## config.mk

```make
export PLATFORM = ihp-sg13g2
export DESIGN_NAME = cb_deseg
export DESIGN_NICKNAME = d
export VERILOG_FILES = /design/src/rtl/cb_deseg.sv
export SDC_FILE = /design/constraint.sdc
export NUM_CORES = 1
export LEC_CHECK = 0
export ABC_AREA = 1
export BUFFER_PORTS_ARGS = -buffer_cell sg13g2_buf_1
export CAP_MARGIN = 10
export CORE_ASPECT_RATIO = 1.25
export CORE_UTILIZATION = 53
export CTS_CLUSTER_SIZE = 6
export DETAILED_ROUTE_END_ITERATION = 12
export PLACE_DENSITY = 0.78
export REMOVE_ABC_BUFFERS = 1
export SETUP_SLACK_MARGIN = 0.15
export SYNTH_ARGS = -nofsm -noshare
export SYNTH_HDL_FRONTEND = slang
export SYNTH_SLANG_ARGS = --single-unit
```

## constraint.sdc

```tcl
create_clock -name clk -period 1.1 [get_ports clk]
set_input_delay 0.055 -clock clk [delete_from_list [all_inputs] [get_ports clk]]
set_output_delay 0.055 -clock clk [all_outputs]
set_load 0.03 [all_outputs]
```

## src/rtl/cb_deseg.sv

```systemverilog
// cb_deseg: receive-side code block desegmentation.
// Checks the CRC24B of each code block, strips filler and CRC bytes, and
// re-emits the transport block as a contiguous byte stream one cycle after
// each accepted input byte. size_err and framing_err are registered and
// appear alongside the output slot of the byte that triggered them.
module cb_deseg #(
   parameter int          KPLUS_BYTES  = 768,
   parameter int          KMINUS_BYTES = 760,
   parameter logic [23:0] CRC_POLY     = 24'h800063
) (
   input  logic       clk,
   input  logic       reset,
   input  logic       cfg_valid,
   input  logic [5:0] cfg_num_cb,
   input  logic [5:0] cfg_num_minus,
   input  logic [3:0] cfg_fill_bytes,
   output logic       cfg_ready,
   input  logic [7:0] cb_data,
   input  logic       cb_valid,
   input  logic       cb_start,
   input  logic       cb_size,
   output logic [7:0] tb_data,
   output logic       tb_valid,
   output logic       tb_first,
   output logic       tb_last,
   output logic       cb_done,
   output logic       cb_crc_ok,
   output logic       tb_done,
   output logic       tb_crc_err,
   output logic       size_err,
   output logic       framing_err
);

   localparam logic [1:0] S_IDLE  = 2'd0;
   localparam logic [1:0] S_WAIT  = 2'd1;
   localparam logic [1:0] S_RECV  = 2'd2;
   localparam logic [1:0] S_CHECK = 2'd3;

   localparam logic [9:0] KPLUS_LEN  = 10'(KPLUS_BYTES);
   localparam logic [9:0] KMINUS_LEN = 10'(KMINUS_BYTES);

   logic [1:0]  state_reg;
   logic [5:0]  num_cb_reg;
   logic [5:0]  num_minus_reg;
   logic [3:0]  fill_reg;
   logic [5:0]  idx_reg;
   logic [9:0]  byte_cnt_reg;
   logic [23:0] crc_reg;
   logic        crc_err_reg;
   logic [7:0]  tb_data_reg;
   logic        tb_valid_reg;
   logic        tb_first_reg;
   logic        tb_last_reg;
   logic        size_err_reg;
   logic        framing_err_reg;

   logic        single_cb;
   logic        exp_size;
   logic [9:0]  blk_len;
   logic [9:0]  data_len;
   logic        is_last_cb;
   logic        accept;
   logic        framing;
   logic [9:0]  pos;
   logic        filler;
   logic        fwd;
   logic        blk_end;
   logic        crc_ok;
   logic        cfg_legal;
   logic [23:0] crc_seed;
   logic [8:0][23:0] crc_stage;

   // Per-byte decode: where the incoming byte sits in the current block.
   always_comb begin
      single_cb  = (num_cb_reg == 6'd1);
      exp_size   = (idx_reg >= num_minus_reg);
      blk_len    = exp_size ? KPLUS_LEN : KMINUS_LEN;
      // A single-block TB carries its TB CRC through unchecked.
      data_len   = single_cb ? blk_len : blk_len - 10'd3;
      is_last_cb = (idx_reg == num_cb_reg - 6'd1);
      accept     = cb_valid && (((state_reg == S_WAIT) && cb_start) || (state_reg == S_RECV));
      framing    = cb_valid && cb_start && (state_reg == S_RECV) && (byte_cnt_reg != 10'd0);
      // A start flag always restarts the block at byte 0.
      pos        = cb_start ? 10'd0 : byte_cnt_reg;
      filler     = (idx_reg == 6'd0) && (pos < {6'd0, fill_reg});
      fwd        = accept && (pos < data_len) && !filler;
      blk_end    = accept && (pos == blk_len - 10'd1);
      crc_seed   = cb_start ? 24'd0 : crc_reg;
      crc_ok     = single_cb || (crc_reg == 24'd0);
      cfg_legal  = (cfg_num_cb != 6'd0) && (cfg_num_minus <= cfg_num_cb);
   end

   // Byte-wide CRC24B step, MSB of the byte first, unrolled one bit per stage.
   assign crc_stage[0] = crc_seed;
   generate
      for (genvar gi = 0; gi < 8; gi++) begin : g_crc
         logic fb;
         assign fb = crc_stage[gi][23] ^ cb_data[7-gi];
         assign crc_stage[gi+1] = {crc_stage[gi][22:0], 1'b0} ^ (fb ? CRC_POLY : 24'd0);
      end
   endgenerate

   // Block sequencing: config latch, byte counting, CRC accumulation, block check.
   always_ff @(posedge clk or negedge reset) begin
      if (!reset) begin
         state_reg     <= S_IDLE;
         num_cb_reg    <= 6'd0;
         num_minus_reg <= 6'd0;
         fill_reg      <= 4'd0;
         idx_reg       <= 6'd0;
         byte_cnt_reg  <= 10'd0;
         crc_reg       <= 24'd0;
         crc_err_reg   <= 1'b0;
      end else begin
         case (state_reg)
            S_IDLE: begin
               if (cfg_valid && cfg_legal) begin
                  num_cb_reg    <= cfg_num_cb;
                  num_minus_reg <= cfg_num_minus;
                  fill_reg      <= cfg_fill_bytes;
                  idx_reg       <= 6'd0;
                  byte_cnt_reg  <= 10'd0;
                  crc_err_reg   <= 1'b0;
                  state_reg     <= S_WAIT;
               end
            end
            S_WAIT, S_RECV: begin
               if (accept) begin
                  crc_reg <= crc_stage[8];
                  if (blk_end) begin
                     byte_cnt_reg <= 10'd0;
                     state_reg    <= S_CHECK;
                  end else begin
                     byte_cnt_reg <= pos + 10'd1;
                     state_reg    <= S_RECV;
                  end
               end
            end
            default: begin
               if (!crc_ok) crc_err_reg <= 1'b1;
               idx_reg   <= idx_reg + 6'd1;
               state_reg <= is_last_cb ? S_IDLE : S_WAIT;
            end
         endcase
      end
   end

   // Registered output stream and error pulses, one cycle behind the input byte.
   always_ff @(posedge clk or negedge reset) begin
      if (!reset) begin
         tb_data_reg     <= 8'd0;
         tb_valid_reg    <= 1'b0;
         tb_first_reg    <= 1'b0;
         tb_last_reg     <= 1'b0;
         size_err_reg    <= 1'b0;
         framing_err_reg <= 1'b0;
      end else begin
         tb_valid_reg    <= fwd;
         if (fwd) tb_data_reg <= cb_data;
         tb_first_reg    <= fwd && (idx_reg == 6'd0) && (pos == {6'd0, fill_reg});
         tb_last_reg     <= fwd && is_last_cb && (pos == data_len - 10'd1);
         size_err_reg    <= accept && cb_start && (cb_size != exp_size);
         framing_err_reg <= framing;
      end
   end

   assign cfg_ready   = (state_reg == S_IDLE);
   assign cb_done     = (state_reg == S_CHECK);
   assign cb_crc_ok   = (state_reg == S_CHECK) && crc_ok;
   assign tb_done     = (state_reg == S_CHECK) && is_last_cb;
   assign tb_crc_err  = crc_err_reg || ((state_reg == S_CHECK) && !crc_ok);
   assign tb_data     = tb_data_reg;
   assign tb_valid    = tb_valid_reg;
   assign tb_first    = tb_first_reg;
   assign tb_last     = tb_last_reg;
   assign size_err    = size_err_reg;
   assign framing_err = framing_err_reg;

endmodule

```

==> summary.md, run 1 <==
| Metric | Value |
|---|---|
| DR pass1 iterations | `5` |
| Drt total wl | `20400 µm` |
| Overall Power | `approximately 13 mW` |
| Total gr overflow | `0` |
| Final Worst Setup Slack | `-0.427 ns` |
| Core Util, Final | `approximately 84%` |
| Row count | `34` |
| Drt drc | `0` |
| Fin crit period | `1.53 ns` |
| Main area contributors after synthesis | `dfrbpq_1, nand2_1, o21ai_1` |
| Vias | `around 4800` |
| Crit path DAT | `1.47 ns` |
| Worst hold-check slack | `0.0305 ns` |
| DR WL/cell | `around 25 µm` |
| Max-slew headroom | `89.7%` |
| Number of buffers created by CTS | `17` |
| Ys flop type | `dfrbpq_1` |
| Share of post-route cells with drive strength above 1 | `28.8%` |
| CORE AREA | `0.0136 mm²` |
| Yosys warns | `1` |
| Detail Route Antenna Nets | `0` |
| P_leak | `approximately 260 nW` |
| Flops & latches, synth | `72` |
| Pre-CTS setup slack | `-0.306 ns` |
| Metal4 WL | `2040 µm` |
| Vias per inst | `around 5.9` |
| Max_cap viols | `0` |
| Critical path launch point type | `flop` |
| Max FFs per register | `24` |
| RSZ-0062 raised after global routing | `true` |
| Cells after Synth | `505` |
| Seq/Total Area, Yosys | `46.8%` |
| IO Pins | `48` |
| Share of the synthesized area in the top cell type | `46.8%` |
| Peak supply drop | `12.8 mV` |
| Final Hold Vio Count | `0` |
| Clock Pin Slew Worst Setup and Hold Paths | `0.03 ns` |
| Layout area overhead | `52.1%` |
| PortBufs | `47` |
| Cell Pwr Density | `between 1000 and 1500 mW/mm²` |
| Clk root buf | `buf_4` |
| Top post-synthesis cells by count | `nand2_1, dfrbpq_1, inv_1, o21ai_1, nor2_1` |
| Largest net degree at the start of global routing | `17` |
| Vias in the first global route | `4499` |
| Critical path class | `flop to output pin` |
| Failing checks | `fanout limit, setup timing` |
| First-pass GRT wire length | `29100 µm` |
| Area post-placement | `0.00894 mm²` |
| Clock latency on the worst-skew pair | `around 0.34 ns` |
| Number of setup violations in the final report | `45` |
| Post-Syn Area | `0.00754 mm²` |
| Initial Utilization | `roughly 55%` |
| Cell count after placement | `699` |
| FMAX | `0.655 GHz` |
| Crit. End Element | `output pin` |
| Hold crit path type | `input pin to asynchronous set/reset pin` |
| Tcrit/Tclk final | `139%` |
| Iteration-0 DRC Markers | `512` |
| Cell with the most instances after synthesis | `nand2_1` |
| Gpl congestion | `0.498` |
| TritonCTS sink count | `72` |
| # H-tree levels | `4` |
| Fin nets | `830` |
| Total track usage | `10.8%` |
| Max-fanout violation count | `1` |
| Final Max Tran Viols | `0` |
| CP Max Fanout | `3` |
| Final Skew | `0.00538 ns` |
| Cell taking the most area after synthesis | `dfrbpq_1` |
| Antenna violations before repair | `0` |
| Wl on Metal2 | `11200 µm` |
| Final Non-Filler Cells | `806` |
| Placed wire-length estimate | `roughly 12000 µm` |
| Fill cells | `423` |
| Netlist cell types | `32` |
| Metal3 WL | `7230 µm` |
| Setup TNS Final | `-8.16 ns` |
| CTS Buffer Depth | `2` |
| Die width | `142 µm` |
| Antenna diodes | `0` |
| Slew @ Worst Pin | `0.259 ns` |
| CTS tree | `built` |
| Num tapcells | `0` |
| Design Area, Final | `0.0115 mm²` |
| Die Ht | `between 150 and 200 µm` |
| Die Area | `0.0239 mm²` |
| Worst Path Required | `roughly 1.0 ns` |
| Syn avg cell area | `14.9 µm²` |
| Outcome | `complete, but fails checks` |
## where the power goes
group | internal, mW | total, mW | switching (mW)
Clock | 1.12 | 1.90 | 0.778
Sequential | 4.97 | 5.47 | 0.501
Combinational | 2.95 | 5.86 | 2.91
Total | 9.04 | 13.2 | 4.19
## worst max-delay path: stages, from the launching register on
cell      delay [ns]
dfrbpq_2        0.20
buf_8           0.08
o21ai_1         0.11
nand2_1         0.08
xnor2_1         0.10
o21ai_1         0.08
nor2_1          0.08
nand3_1         0.12
buf_2           0.12
nor2_2          0.08
buf_8           0.10
## path summary, 6_finish.rpt
path	from	slack, ns	end	cells past startpoint
max in group asynchronous	reset	0.67	crc_reg[16]$_DFFE_PN0P_	3
min in group clk	cb_data[0]	0.14	crc_reg[1]$_DFFE_PN0P_	5
hold reg to reg	tb_data[7]$_DFFE_PN0P_	0.29	tb_data[7]$_DFFE_PN0P_	2
hold / removal	reset	0.03	num_minus_reg[4]$_DFFE_PN0P_	1
setup / recovery	num_cb_reg[1]$_DFFE_PN0P_	-0.43	tb_done	10
setup reg to reg	idx_reg[1]$_DFFE_PN0P_	-0.37	tb_valid$_DFF_PN0_	18
## what timing repair did
action / in CTS / in global routing
pin swaps: 18 / 26
hold buffers: 26 / 0
hold endpoints to repair: 26 / 0
gates resized for setup: 107 / 92
endpoints found under the setup margin: 76 / 77
setup buffers: 31 / 25
## cells in the final DEF, fill, tap and decap left out, drive strengths merged
master,netlist,final
nand2,101,101
nand2b,6,6
inv,66,74
a21oi,27,27
nand4,6,6
mux2,5,5
nor3,8,8
xor2,8,8
nor4,8,8
buf,17,284
and4,1,1
nand3,30,30
nor2b,8,8
a21o,2,2
dfrbpq,72,72
xnor2,27,27
nor2,51,51
o21ai,53,53
a22oi,5,5
and3,2,2
dlygate4sd3,0,26
nand3b,2,2
## cell families (layout without fill, tap and decap cells)
group	after synthesis	count (layout)	share of synthesized area (%)
compound gates	87	87	10.8
xor+xnor	35	35	6.74
buf+inv	83	384	8.80
flops	72	72	46.8
mux	5	5	1.20
simple gates	223	223	25.7
## metal layers
layer	share of wire, %	GRT usage, %
Metal5	0.034	0
Metal4	10	1.07
Metal3	35	14.3
Metal2	55	29.5
## area by class of cell
cell class                      count  area [µm²]  area share, %
Sequential cell                    72        3550           30.9
Multi-Input combinational cell    350        3690           32.1
Clock inverter                      8        43.5          0.380
Clock buffer                       17         392           3.42
Inverter                           66         406           3.54
Timing Repair Buffer              293        3400           29.6
Note: power is estimated with default switching activity, not from simulation.
==> inputs of run 2 (changes only) <==
--- a/config.mk
+++ b/config.mk
@@ -18,3 +18,4 @@
 export SYNTH_ARGS = -nofsm -noshare
 export SYNTH_HDL_FRONTEND = slang
 export SYNTH_SLANG_ARGS = --single-unit
+export TNS_END_PERCENT = 10
==> run 2 against run 1 <==
Compared with the run above:
- the run still ends with fanout limit, setup timing unresolved
- total power fell by 12%
- register-to-register slack improved by 0.15 ns
- wire length fell by 19%
- non-clock buffer count fell by 41
- highest routed layer unchanged
==> summary.md, run 2 (synthesis results as in run 1) <==
| Metric | Value |
|---|---|
| Outcome | `complete, but fails checks (unchanged)` |
| Failing checks | `fanout limit, setup timing (unchanged)` |
| Metal4 WL | `768 µm (was 2040 µm)` |
| Num tapcells | `0 (unchanged)` |
| CTS tree | `built (unchanged)` |
| Antenna violations before repair | `0 (unchanged)` |
| Die Area | `0.0239 mm² (unchanged)` |
| Number of buffers created by CTS | `17 (unchanged)` |
| First-pass GRT wire length | `26500 µm (was 29100 µm)` |
| Clk root buf | `buf_4 (unchanged)` |
| Max FFs per register | `24 (unchanged)` |
| Final Hold Vio Count | `0 (unchanged)` |
| Core Util, Final | `74.9% (was 84.1%)` |
| Fill cells | `588 (was 423)` |
| Tcrit/Tclk final | `134% (was 139%)` |
| Power Internal | `8.01 mW (was 9.04 mW)` |
| RSZ-0062 raised after global routing | `true (unchanged)` |
| Largest net degree at the start of global routing | `17 (unchanged)` |
| IO Pins | `48 (unchanged)` |
| Clock latency on the worst-skew pair | `0.34 ns (about the same)` |
| Hold crit path type | `input pin to asynchronous set/reset pin (unchanged)` |
| FMAX | `0.679 GHz (was 0.655 GHz)` |
| Max-slew headroom | `90.0% (was 89.7%)` |
| Clock Pin Slew Worst Setup and Hold Paths | `0.03 ns (about the same)` |
| Die width | `142 µm (unchanged)` |
| Total track usage | `9.77% (was 10.8%)` |
| Row count | `34 (unchanged)` |
| Layout area overhead | `35.4% (was 52.1%)` |
| Final Skew | `0.00769 ns (was 0.00538 ns)` |
| Drt drc | `0 (unchanged)` |
| Wl on Metal2 | `9490 µm (was 11200 µm)` |
| Critical path class | `flop to output pin (unchanged)` |
| CORE AREA | `0.0136 mm² (unchanged)` |
| Peak supply drop | `18.2 mV (was 12.8 mV)` |
| P_leak | `296 nW (was 265 nW)` |
| Clock Power Share | `16.2% (was 14.3%)` |
| Number of setup violations in the final report | `44 (was 45)` |
| Vias | `4272 (was 4783)` |
| Final Worst Setup Slack | `-0.373 ns (was -0.427 ns)` |
| Vias per inst | `5.58 (was 5.93)` |
| DR pass1 iterations | `4 (was 5)` |
| Vias in the first global route | `4240 (was 4499)` |
| Gpl congestion | `0.498 (unchanged)` |
| Crit. End Element | `output pin (unchanged)` |
| Worst Reg-to-Reg Cells | `16 (was 18)` |
| Net Sw Frac | `30.8% (was 31.7%)` |
| Fin nets | `789 (was 830)` |
| Worst hold-check slack | `0.0325 ns (was 0.0305 ns)` |
| Pre-CTS setup slack | `-0.306 ns (unchanged)` |
| Slew @ Worst Pin | `0.250 ns (was 0.259 ns)` |
| TritonCTS sink count | `72 (unchanged)` |
| Total gr overflow | `0 (unchanged)` |
| Metal3 WL | `6300 µm (was 7230 µm)` |
| Commonest non-fill, non-tap cell in the layout | `buf_1 (unchanged)` |
| Max_cap viols | `0 (unchanged)` |
| Antenna diodes | `0 (unchanged)` |
| DR WL/cell | `21.7 µm (was 25.4 µm)` |
| Initial Utilization | `55.3% (unchanged)` |
| Commonest non-fill, non-tap cells in the layout | `buf_1, nand2_1, inv_1, dfrbpq_1, o21ai_1 (was buf_1, dfrbpq_1, inv_1)` |
| Flop pwr share | `46.5% (was 41.4%)` |
| PortBufs | `47 (unchanged)` |
| Iteration-0 DRC Markers | `298 (was 512)` |
| Detail Route Antenna Nets | `0 (unchanged)` |
| Worst Path Required | `1.04 ns (about the same)` |
| Cell Pwr Density | `1130 mW/mm² (was 1150 mW/mm²)` |
| Share of post-route cells with drive strength above 1 | `19.5% (was 28.8%)` |
| Critical path launch point type | `flop (unchanged)` |
| Psw | `3.57 mW (was 4.19 mW)` |
| Drt total wl | `16600 µm (was 20400 µm)` |
| Max-fanout violation count | `1 (unchanged)` |
| Comb power frac | `37.3% (was 44.3%)` |
| Die Ht | `168 µm (unchanged)` |
| CP Max Fanout | `3 (unchanged)` |
| Highest metal used | `Metal5 (unchanged)` |
| Fin crit period | `1.47 ns (was 1.53 ns)` |
| Crit path DAT | `1.42 ns (was 1.47 ns)` |
| Final Max Tran Viols | `0 (unchanged)` |
| # H-tree levels | `4 (unchanged)` |
| Placed wire-length estimate | `12200 µm (unchanged)` |
| CTS Buffer Depth | `2 (unchanged)` |
-- run 2: metal layers --
metal / global-route usage, % / vias up
Metal5: 0 / -
Metal4: 0.285 / 2
Metal3: 13.7 / 139
Metal2: 26.5 / 1915
Metal1: - / 2216
-- run 2: path summary, 6_finish.rpt --
| kind | start | endpoint | slack [ns] |
|---|---|---|---|
| worst max-delay path | num_cb_reg[1]$_DFFE_PN0P_ | tb_done | -0.37 |
| worst min-delay path | reset | num_minus_reg[4]$_DFFE_PN0P_ | 0.03 |
| worst max register to register | idx_reg[1]$_DFFE_PN0P_ | tb_first$_DFF_PN0_ | -0.22 |
| worst min register to register | tb_data[1]$_DFFE_PN0P_ | tb_data[1]$_DFFE_PN0P_ | 0.29 |
| max in group asynchronous | reset | crc_reg[3]$_DFFE_PN0P_ | 0.68 |
| min in group clk | cb_valid | state_reg[1]$_DFFE_PN0P_ | 0.09 |
-- run 2: power groups by stage --
stage               clock, mW  sequential (mW)  combinational (mW)
floorplan                   0             5.44                2.07
global placement            0             5.36                3.60
global route             2.01             5.47                4.74
finish                   1.87             5.38                4.32
detailed placement          0             5.38                3.72
CTS                      1.88             5.36                4.08
-- run 2: area by class of cell --
class / instances / area, µm² / share of cell area, %
inverter: 66 / 388 / 3.80
multi-input combinational: 350 / 3490 / 34.2
clock buffer: 17 / 392 / 3.84
timing repair buffer: 252 / 2360 / 23.1
clock inverter: 8 / 43.5 / 0.426
sequential: 72 / 3540 / 34.7
-- run 2: what timing repair did --
action	4_1_cts	5_1_grt
setup buffers	14	1
hold buffers	26	0
endpoints found under the hold margin	26	0
gates resized for setup	37	33
pin swaps	7	7
setup endpoints to repair	76	77
-- run 2: metrics by stage --
step,std cells,TNS (ns),area [µm²],power [mW]
final,765,-5.01,10200,11.6
after global routing,765,-9.59,10200,12.2
after CTS,764,-4.56,10100,11.3
after detailed placement,699,-11.48,8940,9.11
after global placement,699,-8.92,8940,8.96
after floorplan,488,-46.26,7260,7.51
-- run 2: critical path: stages (launching register included) --
cell	delay, ns
dfrbpq_1	0.19
buf_2	0.10
xor2_1	0.14
and3_1	0.14
o21ai_1	0.07
nor2_1	0.07
nand3_1	0.11
buf_2	0.11
nor2_2	0.07
buf_8	0.10
==> inputs of run 3 (changes only) <==
--- a/config.mk
+++ b/config.mk
@@ -8,11 +8,11 @@
 export ABC_AREA = 1
 export BUFFER_PORTS_ARGS = -buffer_cell sg13g2_buf_1
 export CAP_MARGIN = 10
-export CORE_ASPECT_RATIO = 1.25
-export CORE_UTILIZATION = 53
+export CORE_ASPECT_RATIO = 0.9
+export CORE_UTILIZATION = 40
 export CTS_CLUSTER_SIZE = 6
 export DETAILED_ROUTE_END_ITERATION = 12
-export PLACE_DENSITY = 0.78
+export PLACE_DENSITY = 0.61
 export REMOVE_ABC_BUFFERS = 1
 export SETUP_SLACK_MARGIN = 0.15
 export SYNTH_ARGS = -nofsm -noshare
==> run 3 against run 2 <==
Compared with the run above:
- the flow still finishes with violations (fanout limit, setup timing)
- count of clock-buffer cells in the layout stayed put
- design area is 5.5% higher
- non-clock buffer count is 6 higher
- sequential power hardly changed
- wire length is 3.4% higher
- cell count is 0.78% higher
- first-iteration DRC count is 24% lower
- global-route usage is 1.6 points lower
- largest power group unchanged
==> summary.md, run 3 (synthesis results as in run 1) <==
| Metric | Value |
|---|---|
| Crit. End Element | `output pin (unchanged)` |
| P_leak | `576 nW (was 296 nW)` |
| Num tapcells | `0 (unchanged)` |
| Drt total wl | `17100 µm (was 16600 µm)` |
| Failing checks | `fanout limit, setup timing (unchanged)` |
| Final Max Tran Viols | `0 (unchanged)` |
| CP Max Fanout | `3 (unchanged)` |
| DR WL/cell | `22.2 µm (was 21.7 µm)` |
| Gpl congestion | `0.452 (was 0.498)` |
| RSZ-0062 raised after global routing | `true (unchanged)` |
| Metal4 WL | `783 µm (was 768 µm)` |
| Commonest non-fill, non-tap cells in the layout | `buf_1, dfrbpq_1, nand2_1 (was buf_1, nand2_1, inv_1, dfrbpq_1, o21ai_1)` |
| Die Area | `0.0297 mm² (was 0.0239 mm²)` |
| Wl on Metal2 | `9650 µm (was 9490 µm)` |
| Final Hold Vio Count | `0 (unchanged)` |
| Cell Pwr Density | `1230 mW/mm² (was 1130 mW/mm²)` |
| Clock Pin Slew Worst Setup and Hold Paths | `0.03 ns (about the same)` |
| Vias | `4285 (was 4272)` |
| Layout area overhead | `42.9% (was 35.4%)` |
| CTS tree | `built (unchanged)` |
| Vias in the first global route | `4447 (was 4240)` |
| Crit path DAT | `1.40 ns (was 1.42 ns)` |
| Max-slew headroom | `90.1% (was 90.0%)` |
| Highest metal used | `Metal4 (was Metal5)` |
| Placed wire-length estimate | `12600 µm (was 12200 µm)` |
| CP peak stage delay | `0.18 ns (was 0.19 ns)` |
| Total track usage | `8.17% (was 9.77%)` |
| FMAX | `0.688 GHz (was 0.679 GHz)` |
| Fin nets | `795 (was 789)` |
| DR pass1 iterations | `4 (unchanged)` |
| Buf/Inv on CP | `3 (unchanged)` |
| CP top delay family | `simple AND/OR/NAND/NOR gates (unchanged)` |
| Iteration-0 DRC Markers | `225 (was 298)` |
| Crit-path slowest cell | `dfrbpq_1 (unchanged)` |
| Max_cap viols | `0 (unchanged)` |
| TritonCTS sink count | `72 (unchanged)` |
| PortBufs | `47 (unchanged)` |
| Antenna violations before repair | `0 (unchanged)` |
| Metal3 WL | `6690 µm (was 6300 µm)` |
| Share of post-route cells with drive strength above 1 | `20.9% (was 19.5%)` |
| Number of setup violations in the final report | `26 (was 44)` |
| CTS Buffer Depth | `2 (unchanged)` |
| Row count | `34 (unchanged)` |
| Overall Power | `13.2 mW (was 11.6 mW)` |
| Hold crit path type | `input pin to flop (was input pin to asynchronous set/reset pin)` |
| Max FFs per register | `24 (unchanged)` |
| Outcome | `complete, but fails checks (unchanged)` |
| # H-tree levels | `4 (unchanged)` |
| Fin crit period | `1.45 ns (was 1.47 ns)` |
| Worst Path Required | `1.04 ns (about the same)` |
| Tcrit/Tclk final | `132% (was 134%)` |
| Max-fanout violation count | `1 (unchanged)` |
| Final Worst Setup Slack | `-0.354 ns (was -0.373 ns)` |
| Vias per inst | `5.56 (was 5.58)` |
| Critical path class | `flop to output pin (unchanged)` |
| Die width | `180 µm (was 142 µm)` |
| Die Ht | `165 µm (was 168 µm)` |
| Drt drc | `0 (unchanged)` |
| Worst path cell trace | `buf_2, o21ai_1, nand2_2, xnor2_1, o21ai_1, nor2_1, nand3_1, buf_2, nor2_2, buf_8 (was buf_2, xor2_1, and3_1, o21ai_1, nor2_1, nand3_1, buf_2, nor2_2, buf_8)` |
| Total gr overflow | `0 (unchanged)` |
| Setup TNS Final | `-4.44 ns (was -5.01 ns)` |
| Clock latency on the worst-skew pair | `0.29 ns (was 0.34 ns)` |
| Initial Utilization | `40.6% (was 55.3%)` |
| Slew @ Worst Pin | `0.249 ns (was 0.250 ns)` |
| Final Skew | `0.00479 ns (was 0.00769 ns)` |
| Critical path launch point type | `flop (unchanged)` |
| Antenna diodes | `0 (unchanged)` |
| Clk root buf | `buf_8 (was buf_4)` |
| Commonest non-fill, non-tap cell in the layout | `buf_1 (unchanged)` |
| Peak supply drop | `21.0 mV (was 18.2 mV)` |
| IO Pins | `48 (unchanged)` |
| Detail Route Antenna Nets | `0 (unchanged)` |
| Number of buffers created by CTS | `17 (unchanged)` |
| First-pass GRT wire length | `27700 µm (was 26500 µm)` |
| CORE AREA | `0.0186 mm² (was 0.0136 mm²)` |
| Largest net degree at the start of global routing | `17 (unchanged)` |
run 3: cell types whose count changed in the layout (fill, tap and decap cells not counted), sizes merged:
| cell | delta |
|---|---|
| buf | +17 |
| dlygate4sd3 | -11 |
run 3: metrics by stage:
stage	utilization, %	hold slack, ns	cells	worst slack [ns]	area, µm²
after detailed placement	48.8	0.236	710	-0.221	9060
final	58.1	0.0269	771	-0.354	10800
after global placement	48.8	0.233	710	-0.216	9060
after CTS	57.1	0.0100	761	-0.400	10600
after floorplan	-	0.152	488	-1.07	7260
after global routing	58.1	0.0166	771	-0.476	10800
run 3: worst reg2reg max path, stage delays in order (launching register included):
cell and delay, ns:
dfrbpq_1 0.18, buf_2 0.09, o21ai_1 0.12, nand2_2 0.07, xnor2_1 0.11, o21ai_1 0.07, nor2_1 0.07, nand3_1 0.12
buf_1 0.10, buf_1 0.07, buf_2 0.08, nor3_2 0.07, nor2b_2 0.12
run 3: routing by layer:
metal / vias to the layer above / GRT usage, %
Metal1: 2233 / -
Metal2: 1919 / 21.7
Metal3: 133 / 11.8
Metal4: 0 / 0.322
Metal5: - / 0
run 3: cell type report:
class / instances / area (µm²)
Timing Repair Buffer: 258 / 2530
Clock buffer: 17 / 749
Clock inverter: 8 / 43.5
Sequential cell: 72 / 3540
Multi-Input combinational cell: 350 / 3520
Inverter: 66 / 394
Fill cell: 969 / 7790
run 3: final timing paths:
| path | cells after the start | end | from | slack [ns] |
|---|---|---|---|---|
| max | 10 | tb_done | num_cb_reg[1]$_DFFE_PN0P_ | -0.35 |
| max reg2reg | 12 | tb_last$_DFF_PN0_ | num_cb_reg[1]$_DFFE_PN0P_ | -0.29 |
| min in group asynchronous | 1 | crc_reg[17]$_DFFE_PN0P_ | reset | 0.14 |
| max in group asynchronous | 3 | crc_reg[15]$_DFFE_PN0P_ | reset | 0.61 |
| min | 4 | num_minus_reg[0]$_DFFE_PN0P_ | cfg_num_minus[0] | 0.03 |
| min reg2reg | 2 | tb_data[4]$_DFFE_PN0P_ | tb_data[4]$_DFFE_PN0P_ | 0.29 |
run 3: report_power, final:
group	internal, mW	total, mW	switching [mW]
Sequential	4.96	5.38	0.416
Clock	2.19	3.11	0.918
Combinational	2.24	4.72	2.48
run 3: repair_timing:
| item | CTS | global route |
|---|---|---|
| gates cloned | 0 | 0 |
| hold buffers | 15 | 0 |
| setup endpoints to repair | 76 | 77 |
| setup buffers | 11 | 10 |
| resized for setup | 67 | 27 |
| hold endpoints to repair | 15 | 0 |
| pin swaps | 13 | 23 |
